### config.mk
export PLATFORM = asap7
export DESIGN_NAME = sico_stream_tap
export DESIGN_NICKNAME = d
export VERILOG_FILES = /design/src/rtl/sico_stream_tap.sv
export SDC_FILE = /design/constraint.sdc
export NUM_CORES = 1
export LEC_CHECK = 0
export ABC_AREA = 1
export CAP_MARGIN = 20
export CORE_MARGIN = 1
export CORE_UTILIZATION = 40
export CORNER = BC
export DETAILED_ROUTE_END_ITERATION = 8
export DONT_BUFFER_PORTS = 1
export PLACE_DENSITY = 0.53
export SLEW_MARGIN = 10
export SYNTH_ARGS = -nofsm -noshare
export SYNTH_HDL_FRONTEND = slang
export SYNTH_SLANG_ARGS = --single-unit
### constraint.sdc
# times in ps, capacitances in fF
create_clock -name clk_i -period 290 [get_ports clk_i]
set_input_delay 58 -clock clk_i [delete_from_list [all_inputs] [get_ports clk_i]]
set_output_delay 58 -clock clk_i [all_outputs]
set_load 0.5 [all_outputs]
### src/rtl/sico_stream_tap.sv
// -----------------------------------------------------------------------------
// sico_stream_tap
//
// Passive tap on a valid/ready link that feeds a change-triggered recorder.
// Each accepted beat is buffered in a small FIFO and re-emitted as a held
// record word {seq, data}. The seq field advances on every emitted word, so
// back-to-back identical beats still appear as distinct changes downstream.
// Emission is paced so every record word stays stable for at least HOLD
// cycles.
//
// Ports
//   clk_i        : clock, all state updates on the rising edge
//   reset_i      : synchronous, active-high reset
//   en_i         : capture enable (draining continues when low)
//   tap_valid_i  : valid of the observed link
//   tap_ready_i  : ready of the observed link
//   tap_data_i   : data of the observed link
//   rec_val_o    : record word {seq, data}, seq in the MSBs
//   pending_o    : FIFO non-empty after the current edge
//   overflow_o   : sticky, set when any beat is dropped
//   drop_cnt_o   : saturating count of dropped beats
// -----------------------------------------------------------------------------
module sico_stream_tap #(
    parameter int WIDTH = 8,
    parameter int SEQ_W = 4,
    parameter int DEPTH = 8,
    parameter int HOLD  = 1,
    parameter int CNT_W = 16
) (
    input  logic                   clk_i,
    input  logic                   reset_i,
    input  logic                   en_i,
    input  logic                   tap_valid_i,
    input  logic                   tap_ready_i,
    input  logic [WIDTH-1:0]       tap_data_i,
    output logic [SEQ_W+WIDTH-1:0] rec_val_o,
    output logic                   pending_o,
    output logic                   overflow_o,
    output logic [CNT_W-1:0]       drop_cnt_o
);

    localparam int AW = $clog2(DEPTH);
    localparam int HW = (HOLD > 1) ? $clog2(HOLD) : 1;
    localparam logic [HW-1:0] HOLD_RELOAD = HW'(HOLD - 1);

    logic [WIDTH-1:0] mem [DEPTH];

    // Pointers carry one extra wrap bit so full and empty are distinguishable.
    logic [AW:0]      wr_ptr;
    logic [AW:0]      rd_ptr;
    logic [AW:0]      wr_ptr_nxt;
    logic [AW:0]      rd_ptr_nxt;
    logic [SEQ_W-1:0] seq;
    logic [SEQ_W-1:0] seq_inc;
    logic [HW-1:0]    hold_cnt;

    logic empty;
    logic full;
    logic capture;
    logic pop;
    logic push;
    logic drop;

    // NOTE: every signal assigned here is fully specified on every path, so
    // no latch can be inferred.
    always_comb begin
        empty      = (wr_ptr == rd_ptr);
        full       = (wr_ptr[AW] != rd_ptr[AW]) &&
                     (wr_ptr[AW-1:0] == rd_ptr[AW-1:0]);
        capture    = en_i && tap_valid_i && tap_ready_i;
        // Pop looks at occupancy before this edge's push: no same-edge bypass.
        pop        = !empty && (hold_cnt == '0);
        // A pop frees a slot at the same edge, so a full FIFO still accepts.
        push       = capture && (!full || pop);
        drop       = capture && full && !pop;
        wr_ptr_nxt = wr_ptr + (AW + 1)'(push);
        rd_ptr_nxt = rd_ptr + (AW + 1)'(pop);
        seq_inc    = seq + SEQ_W'(1);
    end

    // NOTE: the storage array has no reset; validity is tracked entirely by
    // the pointers, and leaving it unreset keeps it mappable to plain RAM.
    always_ff @(posedge clk_i) begin
        if (push) begin
            mem[wr_ptr[AW-1:0]] <= tap_data_i;
        end
    end

    // NOTE: sequential state uses non-blocking assignments so that the read
    // of mem at the head sees the pre-edge contents even when a push writes
    // the same slot (full FIFO with simultaneous push and pop).
    always_ff @(posedge clk_i) begin
        if (reset_i) begin
            wr_ptr     <= '0;
            rd_ptr     <= '0;
            seq        <= '0;
            hold_cnt   <= '0;
            rec_val_o  <= '0;
            pending_o  <= 1'b0;
            overflow_o <= 1'b0;
            drop_cnt_o <= '0;
        end else begin
            wr_ptr    <= wr_ptr_nxt;
            rd_ptr    <= rd_ptr_nxt;
            pending_o <= (wr_ptr_nxt != rd_ptr_nxt);

            if (pop) begin
                seq       <= seq_inc;
                rec_val_o <= {seq_inc, mem[rd_ptr[AW-1:0]]};
                hold_cnt  <= HOLD_RELOAD;
            end else if (hold_cnt != '0) begin
                hold_cnt <= hold_cnt - HW'(1);
            end

            if (drop) begin
                overflow_o <= 1'b1;
                if (drop_cnt_o != '1) begin
                    drop_cnt_o <= drop_cnt_o + CNT_W'(1);
                end
            end
        end
    end

endmodule

# Yosys cells after proc, flatten, opt, wreduce, memory -nomap -nowiden

Memory sizes are Yosys's and may differ from the RTL's. A register that Yosys moved wholly into a read port is not among the register bits.
Cells that the tools add are included.

Add/sub/neg operators: 5
Eq/ne operators: 5
Mux-type cells: 2
Bitwise operators: 1
Reduce and logical (&&, ||, !) cells: 13

Operator list:

| operator                                                         | count |
|---|---|
| 16-bit by 1-bit adder with 16-bit output (second input constant) | 1 |
| 16-bit != test (second input constant)                           | 1 |
| 4-bit by 1-bit adder with 4-bit output                           | 2 |
| 1-bit logical AND                                                | 7 |
| 4-bit by 1-bit adder with 4-bit output (second input constant)   | 1 |
| 4-bit equality test                                              | 1 |
| 4-bit != test                                                    | 1 |
| 3-bit equality test                                              | 1 |
| 1-bit logical NOT                                                | 3 |
| 3-bit OR reduction                                               | 1 |
| 1-bit two-way mux                                                | 2 |
| 2-bit AND reduction                                              | 1 |
| 1-bit logical OR                                                 | 1 |
| 1-bit != test                                                    | 1 |
| 1-bit NOT                                                        | 1 |
| 1-bit subtractor (second input constant)                         | 1 |

Flip-flop bits (word level): 43
Memory bits (writable): 64
Input bits: 13
Output and inout port bits: 30
Logic and storage cells: 35
Memories kept: 1

Memories:

| name | words | width | rd ports | clocked after memory_dff | wr ports | line | source |
|---|---|---|---|---|---|---|---|
| mem  | 8     | 8     | 1        | 1                        | 1        | 46   | `logic [WIDTH-1:0] mem [DEPTH];` |

# Depth between registers and ports, before layout

Gate-level depths: netlist (run 1).

Depth in word-level cells: 7
Depth in mapped cells: 13
Depth with buffers taken out: 12

# Worst setup path after synthesis (run 1)

Ideal clock, no wire load.

Kind: reg-to-reg
Start: reg drop_cnt_o[0]
End: reg drop_cnt_o[7]
Library setup time: 11.6 ps
Arrival time: 225.1 ps
Required time: 278.4 ps
Path slack: 53.2 ps
Cell stages (with the launch flop): 12
Path buffers: 1
Clock period less this slack: 236.8 ps
Cell sequence: DFFHQNx1 -> NOR2x2 -> AND3x1 -> NAND2x2 -> NOR2x2 -> NAND3x2 -> NOR2x1 -> NAND3x1 -> OAI21x1 -> BUFx6f -> NAND2x1 -> AOI21x1

Word-level cells in the longest chain between the ends: 2
Elaborated cells between the ends (all ways): 3
Classes of those cells: 1 x add/sub; 1 x eq/ne; 1 x reduce/logical

Ends and longest elaborated chain:

| what                                                                             | line | source |
|---|---|---|
| start, declared                                                                  | 39   | `output logic [CNT_W-1:0] drop_cnt_o` |
| start signal, assigned                                                           | 118  | `drop_cnt_o <= drop_cnt_o + CNT_W'(1);` |
| branches (longest 2 deep; another with 16-bit by 1-bit adder with 16-bit output) | -    |  |

Parallel ways; which one is timed is not known.
A chain may end at the register's enable or synchronous reset.

# Final worst setup path (run 1)

Start: reg drop_cnt_o[0]
End: reg drop_cnt_o[1]

Same word-level chain as after synthesis.

==> results.tsv, run 1 <==
stage	metric	value	unit
timing	max frequency	3.81	GHz
route	First DRT Iteration DRCs	83	
critical_path	CP Data Arrival Time	304	ps
cts	CTS max path bufs	2	
route	wire per inst	2.02	um
route	routed via count	4586	
global_route	largest net degree at the start of global routing	34	
global_route	first-pass GRT wire length	2200	um
die	Die Y	15.7	um
critical_path	most used cell, CP	NOR2x1	
yosys	syn nets	599	
route	Post-DRT Antenna Nets	0	
die	core area	184	um^2
critical_path	delay-heaviest family, CP	simple AND/OR/NAND/NOR gates	
critical_path	CP Cell Sequence	NOR2x2 -> AND3x1 -> NAND2x2 -> NOR2x2 -> NAND3x2 -> NOR2x1 -> NAND3x1 -> OAI21x1 -> NOR2x1 -> NOR2x1	
timing	RSZ-0062 raised after global routing	false	
route	Post-Route WL	1390	um
placement	placed insts	668	
timing	Final setup viols	0	
yosys	area leader, netlist	DFFHQNx1	
cells_and_area	nets@finish	595	
outcome	status	finished clean	
power_and_ir_drop	Max VDD drop	3.19	mV
critical_path	WP data required	331	ps
cells_and_area	Area growth syn-to-layout	5.30	%
power_and_ir_drop	Flop pwr share	52.2	%
power_and_ir_drop	combinational share of power	14.5	%
placement	# port buffers	0	
timing	final hold slack	3.24	ps
cts	# H-tree levels	3	
critical_path	critical path's largest stage delay	53	ps
yosys	synth warn	1	
timing	worst-margin pin slew	142	ps
die	DIE WIDTH	15.7	um
yosys	Yosys cell types	28	
route	Vias/cell	6.68	
cells_and_area	final cell count without fillers	687	
yosys	largest cells by area after synthesis	DFFHQNx1 (40%), AO21x1 (17%), NOR2x1 (9.9%), NAND2x1 (5.6%), AOI21x1 (4.2%)	
cts	Post-CTS Hold Buffers	3	
global_route	vias in the first global route	4347	
timing	slew margin rel.	55.5	%
yosys	Yosys reg bits	103	
die	die footprint	246	um^2
cts	CTS root buf	BUFx4	
power_and_ir_drop	Sw Share	24.9	%
power_and_ir_drop	Net Sw Power	0.000296	W
critical_path	slowest CP cell	DFFHQNx1	
cts	later-pin clock latency in the skew report	51	ps
placement	post-DP HPWL	957	um
yosys	mean instance size in the synthesized netlist	0.128	um^2
cells_and_area	n_diodes	0	
power_and_ir_drop	clock share of power	33.3	%
global_route	gr ovfl total	0	
critical_path	Setup crit start kind	register	
die	io pins	43	
global_route	GR Util All Layers	7.01	%
timing	Tcrit/Tclk final	90.4	%
cts	post-CTS setup buffer count	0	
route	DRC	0	
critical_path	Crit Path Class	reg -> reg	
power_and_ir_drop	cell internal pwr	0.000894	W
worst_hold_path	Hold Crit Class	in -> reg	
cts	Sinks on Clock Net	103	
timing	setup TNS	0	ps
yosys	mapped cell area	74.9	um^2
cts	Post-CTS Resized	0	
yosys	cells after synthesis	586	
run	max cap viols	0	
power_and_ir_drop	Leakage	49.1	nW
placement	GPL Wtd Cong	0.538	
yosys	register area share after synthesis	40.1	%
power_and_ir_drop	Pwr Density	15100	nW/um^2
cts	CTS clk-pin slew, worst paths	23	ps
die	initial core utilization	40.8	%
yosys	Yosys top cell area share	40.1	%
route	DR pass1 iterations	3	
cts	CTS tree	done	
timing	Clock Skew	3.88	ps
die	row cnt	50	
cells_and_area	share of layout cells above drive strength 1	14.8	%
critical_path	CP max FO	14	
critical_path	crit path capture type	register	
timing	final hold vios	0	
critical_path	flop-to-flop setup slack	28	ps
cells_and_area	# fillers	886	
timing	Final Slew Violations	0	
cts	CTS Buf Count	9	
critical_path	CP Buf/Inv Count	0	
timing	Tmin final	262	ps
## flip-flops by register name (all words and copies together) (netlist names)
signal and flops:
wr_ptr 4, drop_cnt_o 16, rd_ptr 4, pending_o 1, hold_cnt 1, overflow_o 1
rec_val_o 12, mem 64
## per-stage QoR
| stage | cell area [um^2] | setup WS [ps] | power (W) | utilization, % |
|---|---|---|---|---|
| 2_1_floorplan | 74.9 | 53.2 | 0.000802 | - |
| 6_report | 78.9 | 27.8 | 0.00119 | 42.9 |
| 5_1_grt | 78.9 | 14.6 | 0.00122 | 42.9 |
| 4_1_cts | 78.9 | 27.0 | 0.00120 | 42.9 |
| 3_3_place_gp | 76.0 | 31.9 | 0.000815 | 41.4 |
| 3_5_place_dp | 76.0 | 27.5 | 0.000816 | 41.4 |
## final timing paths
| path | end | cells past startpoint | start |
|---|---|---|---|
| max | drop_cnt_o[1] | 10 | drop_cnt_o[0] |
| min | drop_cnt_o[12] | 1 | reset_i |
| max reg2reg | drop_cnt_o[1] | 10 | drop_cnt_o[0] |
| min reg2reg | rec_val_o[11] | 2 | rec_val_o[11] |
## cells in the mapped netlist
cell type	n
AND2x2	9
NAND2x2	4
NOR3x1	1
AOI21x1	27
OAI21x1	16
XOR2x2	14
XOR2x1	3
NAND3x2	2
INVx1	48
NOR2x2	7
AND3x1	12
BUFx2	16
INVx3	1
BUFx6f	8
NAND2x1	48
AOI211x1	1
INVx2	2
DFFHQNx1	103
BUFx4f	1
XNOR2x1	3
NAND3x1	4
XNOR2x2	1
NOR2x1	85
OA21x2	12
TIELOx1	1
AND4x1	1
AO21x1	147
BUFx3	9
## routing by layer
layer | vias to the layer above | track usage (%) | wire (um)
M1 | 1879 | - | -
M2 | 2505 | 16.6 | 608
M3 | 165 | 13.7 | 652
M4 | 37 | 1.80 | 88
M5 | 0 | 2.03 | 36
M6 | 0 | 0 | 0
M7 | - | 0 | 0
## cell usage in the layout, fill, tap and decap left out, types with 3 or more instances in the layout
cell type  instances
OA21x2            12
AOI21x1           27
NAND2x2            4
BUFx3             15
NOR2x1            85
NAND3x1            4
DFFHQNx1         103
XOR2x2            14
XOR2x1             3
NAND2x1           48
AO21x1           147
AND3x1            12
XNOR2x1            3
INVx1             48
BUFx2              5
NOR2x2             7
AND2x2             9
OAI21x1           16
BUFx4              9
## layout make-up
| class | instances | area [um^2] | area share (%) |
|---|---|---|---|
| multi-input combinational | 397 | 39.3 | 49.8 |
| clock inverter | 1 | 0.321 | 0.407 |
| inverter | 51 | 2.29 | 2.90 |
| sequential | 103 | 30.0 | 38.1 |
| timing repair buffer | 19 | 1.68 | 2.13 |
| clock buffer | 15 | 2.29 | 2.90 |
| tap | 100 | 2.92 | 3.70 |
| tie | 1 | 0.0437 | 0.0555 |
## power groups by stage
stage	registers, W	clock network, W	logic, W
floorplan	0.000640	0	0.000162
global placement	0.000644	0	0.000172
detailed placement	0.000644	0	0.000172
CTS	0.000621	0.000403	0.000174
global route	0.000624	0.000416	0.000183
finish	0.000621	0.000396	0.000173
## logic make-up (layout without fill, tap and decap cells)
| group | count (synthesis) | in the layout | synth area share [%] |
|---|---|---|---|
| xor gates and xnor gates | 21 | 21 | 4.61 |
| AOI/OAI and AO/OA | 203 | 203 | 25.7 |
| buffers and inverters | 85 | 86 | 7.38 |
| other | 1 | 1 | 0.0584 |
| DFF | 103 | 103 | 40.1 |
| and+or+nand+nor | 173 | 173 | 22.1 |
## worst register-to-register path: cells and delay by family (launching register included)
kind / cells / stage delay, ps
AND/OR/NAND/NOR: 9 / 150
flip-flops: 1 / 53
AO/OA/AOI/OAI: 1 / 52
(Power assumes the default switching activity.)
==> run 2, diff against run 1 <==
--- a/config.mk
+++ b/config.mk
@@ -5,7 +5,6 @@
 export SDC_FILE = /design/constraint.sdc
 export NUM_CORES = 1
 export LEC_CHECK = 0
-export ABC_AREA = 1
 export CAP_MARGIN = 20
 export CORE_MARGIN = 1
 export CORE_UTILIZATION = 40
==> constraint.sdc (replaced) <==
# times in ps, capacitances in fF
create_clock -name clk_i -period 261 [get_ports clk_i]
set_input_delay 52.2 -clock clk_i [delete_from_list [all_inputs] [get_ports clk_i]]
set_output_delay 52.2 -clock clk_i [all_outputs]
set_load 0.5 [all_outputs]
==> results.tsv, run 2 <==
stage	metric	value	unit
timing	setup TNS	0	ps
cells_and_area	final instance area	76.1	um^2
power_and_ir_drop	Pwr Density	15900	nW/um^2
critical_path	WP data required	309	ps
cts	Post-CTS Hold Buffers	1	
cts	CTS max path bufs	2	
critical_path	worst r2r src	rd_ptr[0]	
cells_and_area	nets@finish	580	
die	DIE WIDTH	15.4	um
timing	Final Slew Violations	0	
cts	CTS root buf	BUFx4	
critical_path	crit path capture type	register	
yosys	Yosys reg bits	103	
cells_and_area	most common cell after layout, fill and taps aside	DFFHQNx1	
route	Post-Route WL	1410	um
global_route	busiest grt layer	M2	
placement	post-DP HPWL	944	um
critical_path	CP Data Arrival Time	290	ps
die	initial core utilization	40.8	%
yosys	most numerous cell in the Yosys netlist	DFFHQNx1	
run	max cap viols	0	
global_route	M3 usage	14.5	%
power_and_ir_drop	Max VDD drop	3.29	mV
yosys	asr flop ratio synth	0	%
cells_and_area	# fillers	860	
route	Post-DRT Antenna Nets	0	
global_route	grt M4 use	2.53	%
timing	Tcrit/Tclk final	92.8	%
cts	# H-tree levels	3	
yosys	syn nets	580	
yosys	cells after synthesis	567	
route	DRC	0	
critical_path	CP max FO	68	
global_route	gr ovfl total	0	
route	First DRT Iteration DRCs	97	
timing	final hold vios	0	
route	Vias/cell	6.97	
yosys	synth warn	1	
critical_path	Setup crit start kind	register	
critical_path	CP Launch Point	rd_ptr[0]	
timing	Tmin final	242	ps
yosys	register area share after synthesis	41.5	%
global_route	grt M2 use	16.5	%
critical_path	most used cell, CP	OR4x1	
timing	slew margin rel.	56.6	%
placement	DP Area	73.7	um^2
cells_and_area	most frequent cells in the layout	DFFHQNx1 (102), INVx1 (74), NAND2x1 (71)	
yosys	mapped cell area	72.3	um^2
die	core area	177	um^2
critical_path	slowest CP cell	DFFHQNx2	
critical_path	CP Cell Sequence	BUFx6f -> OR4x1 -> OA21x2 -> OA211x2 -> OR4x1 -> OA31x2	
global_route	largest net degree at the start of global routing	69	
cells_and_area	n_diodes	0	
yosys	most frequent cells after synthesis	DFFHQNx1 (103), INVx1 (74), NAND2x1 (71)	
cts	CTS tree	done	
yosys	Yosys top cell area share	41.5	%
cts	Post-CTS Resized	0	
yosys	largest cells by area after synthesis	DFFHQNx1 (42%), NAND2x1 (8.6%), OA211x2 (6.9%), OA21x2 (6.8%), AO21x1 (5.8%)	
critical_path	critical path's largest stage delay	51	ps
worst_hold_path	hold_sp	tap_data_i[3]	
cts	later-pin clock latency in the skew report	50	ps
cts	CTS clk-pin slew, worst paths	23	ps
cells_and_area	number of flip-flops in the largest register	64	
yosys	area leader, netlist	DFFHQNx1	
timing	worst-margin pin slew	139	ps
route	routed via count	4660	
global_route	GR Util All Layers	7.20	%
timing	final hold slack	3.40	ps
cts	Sinks on Clock Net	103	
global_route	first-pass GRT wire length	2200	um
cts	CTS Buf Count	9	
die	io pins	43	
cells_and_area	Area growth syn-to-layout	5.20	%
power_and_ir_drop	overall power	0.00121	W
worst_hold_path	Hold Crit Class	in -> reg	
timing	Final setup viols	0	
placement	GPL Wtd Cong	0.544	
power_and_ir_drop	Leakage	51.6	nW
yosys	Yosys cell types	34	
timing	max frequency	4.13	GHz
timing	Clock Skew	3.31	ps
die	row cnt	49	
cells_and_area	share of layout cells above drive strength 1	29.6	%
global_route	vias in the first global route	4274	
timing	RSZ-0062 raised after global routing	false	
placement	# port buffers	0	
die	die footprint	239	um^2
yosys	mean instance size in the synthesized netlist	0.128	um^2
critical_path	Crit Path Class	reg -> reg	
yosys	Synth Flop Type	DFFHQNx1	
route	DR pass1 iterations	3	
cts	post-CTS setup buffer count	0	
outcome	status	finished clean	
die	Die Y	15.4	um
route	wire per inst	2.11	um
run 2: cell type report:
type | count | area, um^2 | share of cell area [%]
clock buffer | 14 | 1.57 | 2.07
multi-input combinational | 352 | 35.9 | 47.2
tap | 98 | 2.86 | 3.76
clock inverter | 1 | 0.117 | 0.153
timing repair buffer | 26 | 2.26 | 2.97
tie | 1 | 0.0437 | 0.0575
inverter | 74 | 3.24 | 4.25
sequential | 103 | 30.0 | 39.5
run 2: final timing paths:
kind | to | slack, ps | cells past startpoint
max | pending_o | 19 | 6
min | mem[7][3] | 3 | 1
max reg2reg | pending_o | 19 | 6
min reg2reg | mem[3][3] | 45 | 2
run 2: report_power, final:
part	total, W	leakage, nW	switching (W)	internal [W]
Clock	0.000344	1.32	0.000199	0.000145
Combinational	0.000185	35.1	0.0000840	0.000101
Sequential	0.000683	15.2	0.0000280	0.000655
Total	0.00121	51.6	0.000311	0.000901
run 2: worst max-delay path: cells and delay by family, from the launching register on:
family	cells	cell delay, ps
flops	1	51
simple gates	2	71
compound gates	3	65
buf+inv	1	25
run 2: kinds of logic after synthesis:
logic type	after synthesis	synth area share [%]
xor gates and xnor gates	22	4.96
DFF	103	41.5
buffers and inverters	111	8.71
other	1	0.0605
AOI/OAI and AO/OA	146	21.1
and+or+nand+nor	184	23.7
run 2: stage by stage:
stage	utilization, %	setup WS [ps]	cells
after floorplan	-	25.4	567
after global placement	41.6	20.2	645
after detailed placement	41.6	17.6	645
after CTS	42.6	21.5	661
after global routing	42.9	15.2	669
final	42.9	18.9	669
run 2: metal layers:
| layer | routed length (um) | share of wire (%) |
|---|---|---|
| M2 | 603 | 43 |
| M3 | 694 | 49 |
| M4 | 92 | 6.5 |
| M5 | 23 | 1.6 |
| M6 | 0 | 0 |
| M7 | 0 | 0 |
==> run 3, diff against run 2 <==
--- a/config.mk
+++ b/config.mk
@@ -11,7 +11,7 @@
 export CORNER = BC
 export DETAILED_ROUTE_END_ITERATION = 8
 export DONT_BUFFER_PORTS = 1
-export PLACE_DENSITY = 0.53
+export PLACE_DENSITY = 0.55
 export SLEW_MARGIN = 10
 export SYNTH_ARGS = -nofsm -noshare
 export SYNTH_HDL_FRONTEND = slang
==> constraint.sdc (replaced) <==
# times in ps, capacitances in fF
create_clock -name clk_i -period 220 [get_ports clk_i]
set_input_delay 44 -clock clk_i [delete_from_list [all_inputs] [get_ports clk_i]]
set_output_delay 44 -clock clk_i [all_outputs]
set_load 0.5 [all_outputs]
==> results.tsv, run 3 (synthesized netlist as in run 2, its figures left out) <==
stage	metric	value	unit
critical_path	slowest CP cell	OR5x2	
critical_path	worst r2r src	rd_ptr[0]	
cts	CTS root buf	BUFx4	
timing	final hold vios	0	
cells_and_area	Area growth syn-to-layout	14.5	%
timing	Tcrit/Tclk final	101	%
timing	worst-margin pin slew	69.2	ps
cts	later-pin clock latency in the skew report	50	ps
cts	# H-tree levels	3	
die	die footprint	239	um^2
cts	CTS max path bufs	2	
critical_path	WP data required	263	ps
route	routed via count	4942	
critical_path	CP Launch Point	rd_ptr[0]	
die	initial core utilization	40.8	%
route	DR pass1 iterations	4	
power_and_ir_drop	Pwr Density	18700	nW/um^2
worst_hold_path	Hold Crit Class	in -> reg	
critical_path	critical path endpoint	drop_cnt_o[14]	
timing	Clock Skew	3.50	ps
cells_and_area	n_diodes	0	
placement	post-DP HPWL	994	um
cells_and_area	most frequent cells in the layout	DFFHQNx1 (102), INVx1 (74), NAND2x1 (70)	
critical_path	end of the worst register-to-register path	drop_cnt_o[14]	
cells_and_area	Final Util	46.7	%
route	M3 WL post-DR	719	um
power_and_ir_drop	Leakage	62.3	nW
power_and_ir_drop	Max VDD drop	5.58	mV
route	Vias/cell	6.85	
critical_path	crit path capture type	register	
cells_and_area	area occupied by multi-input gates	36.3	um^2
global_route	GR Util All Layers	7.68	%
route	Post-Route WL	1510	um
timing	Final Slew Violations	0	
critical_path	delay-heaviest family, CP	simple AND/OR/NAND/NOR gates	
cells_and_area	# fillers	895	
outcome	status	finished with violations	
placement	# port buffers	0	
critical_path	reg2reg path depth	6	
cts	CTS tree	done	
critical_path	Setup crit start kind	register	
die	row cnt	49	
timing	max frequency	4.49	GHz
cts	Sinks on Clock Net	103	
timing	Tmin final	223	ps
cells_and_area	final cell count without fillers	721	
cells_and_area	share of layout cells above drive strength 1	36.4	%
route	WL M2	642	um
global_route	largest net degree at the start of global routing	51	
timing	RSZ-0062 raised after global routing	true	
critical_path	CP max FO	7	
timing	setup slack after layout	-2.52	ps
power_and_ir_drop	overall power	0.00155	W
placement	dpl ws	-8.37	ps
route	wire per inst	2.09	um
route	Post-DRT Antenna Nets	0	
die	Die Y	15.4	um
cells_and_area	number of flip-flops in the largest register	64	
global_route	first-pass GRT wire length	2350	um
cells_and_area	nets@finish	632	
timing	slew margin rel.	78.4	%
placement	placed insts	683	
placement	GPL Wtd Cong	0.569	
critical_path	critical path depth in cells	6	
route	First DRT Iteration DRCs	102	
critical_path	flop-to-flop setup slack	-3	ps
route	DRC	0	
die	io pins	43	
cts	CTS Buf Count	9	
critical_path	CP Buf/Inv Count	0	
critical_path	Crit Path Class	reg -> reg	
route	wire length on M4	118	um
global_route	vias in the first global route	4578	
cells_and_area	most common cell after layout, fill and taps aside	DFFHQNx1	
outcome	violated checks	setup timing	
cells_and_area	FF+latch area	30.0	um^2
run	max cap viols	0	
die	core area	177	um^2
critical_path	critical path's largest stage delay	50	ps
critical_path	CP Cell Sequence	XOR2x1 -> OR5x2 -> OR4x2 -> OR4x1 -> XNOR2x1 -> AND2x4	
die	DIE WIDTH	15.4	um
timing	Final setup viols	14	
global_route	gr ovfl total	0	
critical_path	CP Data Arrival Time	265	ps
cts	CTS clk-pin slew, worst paths	22	ps
==> run 3: worst reg2reg max path, delay by kind of cell (launching register included) <==
family,cells,stage delay [ps]
xor+xnor,2,32
flops,1,49
simple gates,4,135
==> run 3: stage by stage <==
| stage | setup TNS, ps | hold WS, ps | instance area [um^2] |
|---|---|---|---|
| after floorplan | -239 | 39.3 | 72.9 |
| after global placement | -80.6 | 41.1 | 77.7 |
| after detailed placement | -144 | 40.8 | 77.7 |
| after CTS | -0.0545 | 14.6 | 81.4 |
| after global routing | -106 | 12.9 | 82.8 |
| final | -19.9 | 15.3 | 82.8 |
==> run 3: area by class of cell <==
cell class	count	share of cell area, %
repair buffers	78	9.77
clock buffers	15	2.62
well taps	98	3.45
multi-input cells	352	43.9
inverters	74	3.91
tie cells	1	0.0528
flip-flops and latches	103	36.3
==> run 3: how the worst min path moves through the flow <==
stage,startpoint,to,cells after the start
2_1_floorplan,reset_i,drop_cnt_o[2],1
3_3_place_gp,reset_i,drop_cnt_o[2],1
3_5_place_dp,reset_i,drop_cnt_o[2],1
4_1_cts,tap_data_i[3],mem[0][3],2
5_1_grt,tap_data_i[6],mem[3][6],2
6_report,tap_data_i[3],mem[0][3],2
==> run 3: timing repair <==
| item | CTS | global route |
|---|---|---|
| cloned | 2 | 3 |
| gates resized for setup | 7 | 13 |
| hold endpoints to repair | 75 | 0 |
| pin swaps | 8 | 11 |
| setup buffers | 4 | 5 |
| setup endpoints to repair | 23 | 40 |
| hold buffers | 9 | 0 |
==> run 3: where the power goes <==
group	switching, W	internal [W]	leakage (nW)
registers	0.0000328	0.000778	15.2
logic	0.000112	0.000142	45.3
clock network	0.000233	0.000252	1.86
==> run 3: metal layers <==
metal / vias to the layer above / GRT usage (%) / share of wire [%]
M1: 1972 / - / -
M2: 2719 / 18.1 / 43
M3: 223 / 15.3 / 48
M4: 28 / 2.48 / 7.8
M5: 0 / 1.44 / 1.9
M6: 0 / 0 / 0
M7: - / 0 / 0
